==> config.mk <==
export PLATFORM = asap7
export DESIGN_NAME = seq_mag_comp
export DESIGN_NICKNAME = d
export VERILOG_FILES = /design/src/rtl/seq_mag_comp.sv
export SDC_FILE = /design/constraint.sdc
export NUM_CORES = 1
export LEC_CHECK = 0
export BUFFER_PORTS_ARGS = -buffer_cell BUFx2_ASAP7_75t_R
export CAP_MARGIN = 15
export CORE_UTILIZATION = 45
export CORNER = WC
export DETAILED_ROUTE_END_ITERATION = 6
export GPL_TIMING_DRIVEN = 0
export PLACE_DENSITY = 0.67
export SLEW_MARGIN = 5
export SYNTH_ARGS = -nofsm -noshare
export SYNTH_HDL_FRONTEND = slang
export SYNTH_SLANG_ARGS = --single-unit
==> constraint.sdc <==
# times in ps, capacitances in fF
create_clock -name clk -period 810 [get_ports clk]
set_input_delay 40.5 -clock clk [delete_from_list [all_inputs] [get_ports clk]]
set_output_delay 40.5 -clock clk [all_outputs]
set_load 0.5 [all_outputs]
==> src/rtl/seq_mag_comp.sv <==
// seq_mag_comp: digit-serial MSB-first magnitude comparator, D bits per cycle, early exit.
// Latency: result after 1+j cycles (j = first differing digit group), N/D cycles when equal.
// Backpressure: in_ready only in IDLE; DONE holds flags until out_ready (GRAY_IN_EN: Gray inputs).
module seq_mag_comp #(
  parameter int N = 8,
  parameter int D = 1
) (
  input  logic         clk,
  input  logic         rst,
  input  logic         in_valid,
  output logic         in_ready,
  input  logic [N-1:0] a,
  input  logic [N-1:0] b,
  input  logic         signed_mode,
  output logic         out_valid,
  input  logic         out_ready,
  output logic         aeqb,
  output logic         agtb,
  output logic         altb
);

  localparam int G  = N / D;
  localparam int CW = (G > 1) ? $clog2(G) : 1;

  generate
    if (N < 2 || D < 1 || (N % D) != 0) begin : g_bad_param
      $error("seq_mag_comp: N must be >= 2 and an exact multiple of D");
    end
  endgenerate

  typedef enum logic [1:0] {IDLE, RUN, DONE} state_t;

  state_t        state;
  logic [N-1:0]  sa, sb;
  logic [CW-1:0] cnt;
  logic [N-1:0]  a_bin, b_bin, a_key, b_key, msb_flip;
  logic [D-1:0]  da, db;

`ifdef GRAY_IN_EN
  // Gray to binary: each binary bit is the XOR of all Gray bits at and above it
  always_comb begin
    a_bin = '0;
    b_bin = '0;
    for (int i = 0; i < N; i++) begin
      a_bin[i] = ^(a >> i);
      b_bin[i] = ^(b >> i);
    end
  end
`else
  assign a_bin = a;
  assign b_bin = b;
`endif

  // Flipping the sign bit maps two's-complement order onto unsigned order
  assign msb_flip = {signed_mode, {(N-1){1'b0}}};
  assign a_key    = a_bin ^ msb_flip;
  assign b_key    = b_bin ^ msb_flip;

  assign da       = sa[N-1 -: D];
  assign db       = sb[N-1 -: D];
  assign in_ready = (state == IDLE);

  // Control FSM with registered result flags and out_valid
  always_ff @(posedge clk) begin
    if (rst) begin
      state     <= IDLE;
      sa        <= '0;
      sb        <= '0;
      cnt       <= '0;
      out_valid <= 1'b0;
      aeqb      <= 1'b0;
      agtb      <= 1'b0;
      altb      <= 1'b0;
    end else begin
      case (state)
        IDLE: begin
          if (in_valid) begin
            sa    <= a_key;
            sb    <= b_key;
            cnt   <= CW'(G - 1);
            aeqb  <= 1'b0;
            agtb  <= 1'b0;
            altb  <= 1'b0;
            state <= RUN;
          end
        end
        RUN: begin
          if (da > db) begin
            agtb      <= 1'b1;
            out_valid <= 1'b1;
            state     <= DONE;
          end else if (da < db) begin
            altb      <= 1'b1;
            out_valid <= 1'b1;
            state     <= DONE;
          end else if (cnt == '0) begin
            aeqb      <= 1'b1;
            out_valid <= 1'b1;
            state     <= DONE;
          end else begin
            sa  <= sa << D;
            sb  <= sb << D;
            cnt <= cnt - 1'b1;
          end
        end
        DONE: begin
          if (out_ready) begin
            out_valid <= 1'b0;
            state     <= IDLE;
          end
        end
        default: state <= IDLE;
      endcase
    end
  end

endmodule

Word-level counts from Yosys, hierarchy flattened
Index checks and enable logic that the tools add are counted.
Word-level totals
  flip-flop bits (word level): 25
  input port bits: 21
  output and inout port bits: 5
  word-level logic and storage cells: 69
Operators by class
  $add $sub $neg: 1
  magnitude comparators: 2
  equal/unequal tests: 11
  multiplexer cells: 35
  bitwise gates (word level): 2
  reductions and logical operators: 10
Operators by type and width (count)
  $mux 8: 8
  $pmux 8 s2: 2
  $ne 2x2->1 const B: 8
  $xor 8x8->8: 2
  $mux 3: 4
  $mux 1: 10
  $mux 2: 5
  $reduce_and 5->1: 2
  $reduce_and 3->1: 3
  $pmux 1 s2: 4
  $pmux 2 s3: 1
  $pmux 3 s2: 1
  $ne 4x4->1 const B: 1
  $reduce_and 4->1: 1
  $reduce_bool 2->1: 2
  $logic_not 3->1: 1
  $sub 3x1->3 const B: 1
  $eq 2x1->1 const B: 1
  $eq 2x2->1 const B: 1
  $logic_not 2->1: 1
  $gt 1x1->1: 1
  $lt 1x1->1: 1

Logic depth before layout (Yosys ltp)
Gate-level depths: netlist (run 1).
  depth in word-level cells: 5
  mapped depth: 7

Least setup slack after synthesis (run 1)
Ideal clock, no wire load.
  path kind: flip-flop to flip-flop
  start: register sb[7]
  end: register cnt[0]
  data arrival time: 330.4 ps
  required time: 783.1 ps
  setup slack: 452.8 ps
  cell stages (with the launch flop): 7
  path buffers: 2
  cell sequence: DFFHQNx1 > XOR2x1 > OA31x2 > BUFx12f > NOR2x2 > OA211x2 > BUFx6f
Between the ends
  word-level cells in the longest chain between the ends: 3
  elaborated cells between the ends (all ways): 5
Ends and longest elaborated chain
  start: declaration: RTL line 34  | logic [N-1:0] sa, sb;
  start signal: assignment: RTL line 79  | sb <= b_key;
  start signal: assignment: RTL line 102  | sb <= sb << D;
  $lt 1x1->1 or $gt 1x1->1 (tied branches): RTL line 92, 88
  $ne 2x2->1 (no source line)
  $reduce_and 5->1 (no source line) *
  end signal: assignment: RTL line 80  | cnt <= CW'(G - 1);
  end signal: assignment: RTL line 103  | cnt <= cnt - 1'b1;
  end: declaration: RTL line 35  | logic [CW-1:0] cnt;
Mark *: on every way between the ends. The rest lies on a longest branch, timed or not.
A chain may end at the register's enable or synchronous reset.

Worst setup path in the final report (run 1)
  start: register state[0]
  end: output port in_ready
Between the ends
  word-level cells in the longest chain between the ends: 1
Ends and longest elaborated chain
  start: declaration: RTL line 33  | state_t state;
  start signal: assignment: RTL line 66  | state <= IDLE;
  start signal: assignment: RTL line 84  | state <= RUN;
  start signal: assignment: RTL line 91  | state <= DONE;
  $logic_not 2->1: RTL line 61  | assign in_ready = (state == IDLE);
  end: declaration: RTL line 11  | output logic in_ready,
No other way between the ends.

==> results of run 1 <==
where the power goes:
| part | internal (mW) | switching (mW) |
|---|---|---|
| logic | 0.0334 | 0.0269 |
| registers | 0.0424 | 0.00554 |
| clock network | 0.00393 | 0.00865 |
| total | 0.0798 | 0.0411 |
final timing paths:
check,startpoint,to,slack [ps]
max,state[0],in_ready,408
max reg2reg,sa[7],sb[2],419
min reg2reg,out_valid,out_valid,85
min,a[0],sa[0],14
sequential cells by signal, summed over array words and instances, names as in the netlist:
| register | count |
|---|---|
| aeqb | 1 |
| agtb | 1 |
| altb | 1 |
| cnt | 3 |
| out_valid | 1 |
| sa | 8 |
| sb | 8 |
| state | 2 |
worst register-to-register path, stage delays in order (launching register included):
cell and delay [ps]:
DFFHQNx1 120, XOR2x1 61, OA31x2 60, BUFx12f 33
NOR2x2 30, BUFx12f 37, AOI211x1 26
synth_stat cells:
master / n / area share
NAND2x1: 1 / 0.0041
XOR2x1: 1 / 0.0083
AND3x1: 4 / 0.017
AND2x2: 5 / 0.021
XNOR2x2: 2 / 0.015
NOR2x1: 3 / 0.012
OAI21x1: 3 / 0.017
AO32x1: 4 / 0.022
OA211x2: 4 / 0.022
OR4x2: 1 / 0.0055
NAND3x1: 1 / 0.0076
BUFx2: 11 / 0.038
INVx3: 1 / 0.0035
NOR2x2: 1 / 0.0069
BUFx12f: 3 / 0.037
AOI211x1: 14 / 0.12
BUFx6f: 3 / 0.021
OA21x2: 30 / 0.14
OR2x2: 1 / 0.0041
INVx1: 23 / 0.048
DFFHQNx1: 25 / 0.35
AOI21x1: 3 / 0.017
OA31x2: 1 / 0.010
OR3x1: 14 / 0.058
final cells by class:
type / instances / area share
tap: 50 / 0.0589
sequential: 25 / 0.294
multi-input combinational: 93 / 0.433
clock buffer: 4 / 0.0118
timing repair buffer: 26 / 0.0765
inverter: 24 / 0.0436
buffer: 17 / 0.0818
metal layers:
metal,global-route usage,share of wire,vias to the layer above
M1,-,-,601
M2,0.145,0.40,787
M3,0.125,0.48,69
M4,0.0192,0.075,17
M5,0.0268,0.044,0
M6,0,0,0
M7,0,0,-
cells by family (layout without fill, tap and decap cells):
group                  after synthesis  in the layout
AO/OA/AOI/OAI                       59             59
buffers and inverters               41             71
AND/OR/NAND/NOR                     31             31
flip-flops                          25             25
XOR/XNOR                             3              3
per-stage QoR:
stage          power (mW)  std cells   util  cell area (µm²)  setup slack [ps]
2_1_floorplan       0.102        159      -             21.1               453
3_3_place_gp        0.109        233  0.530             24.3               439
3_5_place_dp        0.110        233  0.530             24.3               433
4_1_cts             0.122        239  0.539             24.8               404
5_1_grt             0.126        239  0.539             24.8               387
6_report            0.121        239  0.539             24.8               408
==> out/metrics.cfg, run 1 <==
[yosys]
ys_warn_count=1
ys_seq_area_frac=0.345
synthAdderAreaFrac=0
synth_comb_area_leader=compound AO/OA/AOI/OAI gates
syn_area_per_cell_um2=0.133
synth_area_um2=21.1
syn-num-nets=180
syn_inst=159
synth.distinct_cells=24
ys_seq_elements=25
synth_compound_area_frac=0.349
synth_xor_area_frac=0.0235
synth-simple-area-share=0.136

[floorplan]
core_um2=45.9
io-pin-count=26
fp-row-count=25
fp.dieW_um=8.85
start_util=0.460
dieArea_um2=78.3
die_h_um=8.85

[pwr]
ir_worst_vdd_mv=1.08
leakage_nw=279
power_density_mw_per_mm2=4890

[detailed_routing]
wl_m3_um=185
m4_length_um=29
drt_wl_total_um=387
ant_nets=0
vias=1474
drt_iter0_drc=12
drc=0
routed_via_density=6.17
drt-m2-wl_um=154
avgRoutedWirePerCell_um=1.62
dr.pass1.iters=2

[final_layout]
regArea_um2=7.29
multi_input_area_um2=10.7
fill_cells=276
drive_above_1_share=0.492
area_growth_pct=17.3
diodes=0
mostFrequentLayoutCells=41 x BUFx2, 30 x OA21x2, 25 x DFFHQNx1, 23 x INVx1
final_nets=211
layout_commonest_cell=BUFx2

[job]
maxCapViolations=0

[critical_path]
critical_path.cell_chain=BUFx2 > BUFx2 > AND2x2 > BUFx2
path_class=flop to output pin
end_kind=output pin
path_buf_inv=3
worstPathArrival_ps=362
reg2regPathDepth=6
crit_fanout=10
critPathRequiredTime_ps=770
slowest_stage=DFFHQNx1
path_delay_family=buffers and inverters
critPathMostFrequentCell=BUFx2
max_stage_delay_ps=105
setup.worst_path.start_class=flop
cp.depth=4

[global_route]
grt_pass1_wl_um=637
grt_pass1_vias=1440
track_usage=0.0651
grt_max_degree=14
grt_overflow=0

[sta]
rsz0062_at_grt=no
tns_ps=0
period_minus_slack_ps=402
setup_violations=0
final_max_slew_viol_count=0
fin_hold_ws_ps=14.4
tightest_slew_ps=97.5
hold_viol_final=0
max_freq_mhz=2490
slew_headroom=0.695
finalCritPeriodShare=0.496
skew_ps=8.20

[worst_hold_path]
hold_path_depth=3
hp-class=input pin to flop

[clocking]
clk_pin_slew_ps=68
holdBufCountCts=2
cts_inserted_buffers=3
htreeDepth=1
clock-root-buffer=BUFx2
cts_setup_buffers=0
cts_max_path_buffers=2
cts_tree=built
clk_latency_ps=75
cts-resized-gates=0
numClockSinks=25

[placed_design]
gp_congestion=0.490
place_hpwl_um=298
portBuffers=24

[outcome]
status=completed

Power figures use the tool's default switching activity.
==> run 2, diff against run 1 <==
--- a/config.mk
+++ b/config.mk
@@ -11,7 +11,7 @@
 export CORNER = WC
 export DETAILED_ROUTE_END_ITERATION = 6
 export GPL_TIMING_DRIVEN = 0
-export PLACE_DENSITY = 0.67
+export PLACE_DENSITY = 0.7
 export SLEW_MARGIN = 5
 export SYNTH_ARGS = -nofsm -noshare
 export SYNTH_HDL_FRONTEND = slang
==> constraint.sdc (replaced) <==
# times in ps, capacitances in fF
create_clock -name clk -period 360 [get_ports clk]
set_input_delay 18 -clock clk [delete_from_list [all_inputs] [get_ports clk]]
set_output_delay 18 -clock clk [all_outputs]
set_load 0.5 [all_outputs]
==> out/metrics.cfg, run 2 (synthesis results as in run 1) <==
[final_layout]
drive_above_1_share=0.554  ; +0.0619
final_area_um2=26.9  ; +8.5%
area_growth_pct=27.2
mostFrequentLayoutCells=59 x BUFx2, 30 x OA21x2, 25 x DFFHQNx1, 23 x INVx1
top_regs=sa: 8 flops, sb: 8 flops, cnt: 3 flops
post-route-util=0.585  ; +0.0457
fill_cells=246  ; -11%
layout_commonest_cell=BUFx2
diodes=0  ; unchanged
final_nets=235  ; +11%

[pwr]
seq_power_share=0.361  ; -0.035
ir_worst_vdd_mv=2.46  ; +130%
power_mw=0.295  ; +140%
power.internal_mw=0.197  ; +150%
clockPowerShare=0.122  ; +0.018
combPwrFrac=0.517  ; +0.017
p_sw_frac=0.334  ; -0.00551
leakage_nw=311  ; +11%
power_density_mw_per_mm2=11000  ; +120%
switchingPower_mw=0.0985  ; +140%

[sta]
setup_violations=0  ; unchanged
hold_viol_final=0  ; unchanged
finalCritPeriodShare=0.987
max_freq_mhz=2810
slew_headroom=0.704  ; +0.00916
skew_ps=8.51  ; +0.308 ps
final_max_slew_viol_count=0  ; unchanged
rsz0062_at_grt=yes
setup_ws_ps=4.65  ; -403 ps
tightest_slew_ps=94.6  ; -2.93 ps
period_minus_slack_ps=355

[global_route]
grt_overflow=0  ; unchanged
gr-usage-m3=0.149  ; +0.0237
grt_max_degree=15  ; +1
m2_usage=0.146  ; +0.000615
grt_pass1_vias=1604  ; +11%
gr-usage-m4=0.0160  ; -0.00319
track_usage=0.0695  ; +0.00441
grt_pass1_wl_um=697  ; +9.4%
top_usage_layer=M3

[detailed_routing]
drt_iter0_drc=28  ; +16
drc=0  ; unchanged
avgRoutedWirePerCell_um=1.63  ; +0.74%
dr.pass1.iters=2  ; unchanged
drt_wl_total_um=429  ; +11%
ant_nets=0  ; unchanged
routed_via_density=6.21  ; +0.62%
vias=1632  ; +11%

[clocking]
cts_max_path_buffers=2  ; unchanged
cts_tree=built
clock-root-buffer=BUFx2
clk_latency_ps=76  ; about the same
htreeDepth=1  ; unchanged
clk_pin_slew_ps=71  ; +2 ps
numClockSinks=25  ; unchanged
cts_inserted_buffers=3  ; unchanged

[floorplan]
dieArea_um2=78.3  ; unchanged
die_h_um=8.85  ; unchanged
core_um2=45.9  ; unchanged
fp-row-count=25  ; unchanged
io-pin-count=26  ; unchanged
fp.dieW_um=8.85  ; unchanged
start_util=0.460  ; unchanged

[job]
maxCapViolations=0  ; unchanged

[critical_path]
worstPathArrival_ps=421  ; +59 ps
setup.worst_path.start_class=flop
path_class=flop to flop
r2r_slack_ps=5  ; -415 ps
end_kind=flop
critPathRequiredTime_ps=426  ; -344 ps
crit_fanout=7  ; -3

[placed_design]
gp_congestion=0.515  ; +5.0%
place_ws_ps=-12.6  ; -446 ps
placed_area_um2=24.3  ; unchanged
portBuffers=24  ; unchanged
place_hpwl_um=305  ; +2.2%

[worst_hold_path]
hp-class=input pin to flop

[outcome]
status=completed

## run 2: cell types whose count changed in the layout (fill, tap and decap cells not counted), sizes merged
cell,change
BUF,+24
## run 2: through the flow
stage | std cells | hold WS, ps | setup TNS (ps)
2_1_floorplan | 159 | 35.8 | 0
3_3_place_gp | 233 | 62.7 | -43.7
3_5_place_dp | 233 | 63.7 | -86.3
4_1_cts | 260 | 5.70 | 0
5_1_grt | 263 | 3.53 | -62.6
6_report | 263 | 6.81 | 0
## run 2: area by class of cell
class	count	area (µm²)	area share
multi-input combinational	93	10.9	0.404
sequential	25	7.29	0.271
timing repair buffer	50	3.69	0.137
buffer	17	2.06	0.0765
tap	50	1.46	0.0543
inverter	24	1.09	0.0407
clock buffer	4	0.423	0.0157
## run 2: worst max-delay path, cell delays in order (launching register included)
cell and delay [ps]:
DFFHQNx1 108, AND3x1 52, AND3x1 45, BUFx6f 34, OR2x2 37, AO32x1 40, BUFx2 27
## run 2: path summary, 6_finish.rpt
path,start,to,cells after the start
setup reg to reg,cnt[0],sa[0],6
setup / recovery,cnt[0],sa[0],6
hold reg to reg,out_valid,out_valid,1
hold / removal,out_ready,out_valid,4
## run 2: power by group through the flow
stage	logic (mW)	registers, mW	clock network (mW)
6_report	0.153	0.107	0.0361
5_1_grt	0.159	0.108	0.0382
4_1_cts	0.147	0.107	0.0362
3_5_place_dp	0.136	0.111	0
3_3_place_gp	0.134	0.110	0
2_1_floorplan	0.119	0.109	0
## run 2: what timing repair did
action / CTS / global route
pin swaps: 2 / 2
hold buffers: 18 / 0
resized for setup: 3 / 2
endpoints found under the hold margin: 17 / 0
setup buffers: 5 / 3
setup endpoints to repair: 14 / 19
## run 2: metal layers
layer	routed length, µm	vias to the layer above
M1	-	647
M2	155	890
M3	227	73
M4	28	22
M5	17	0
M6	0	0
M7	0	-
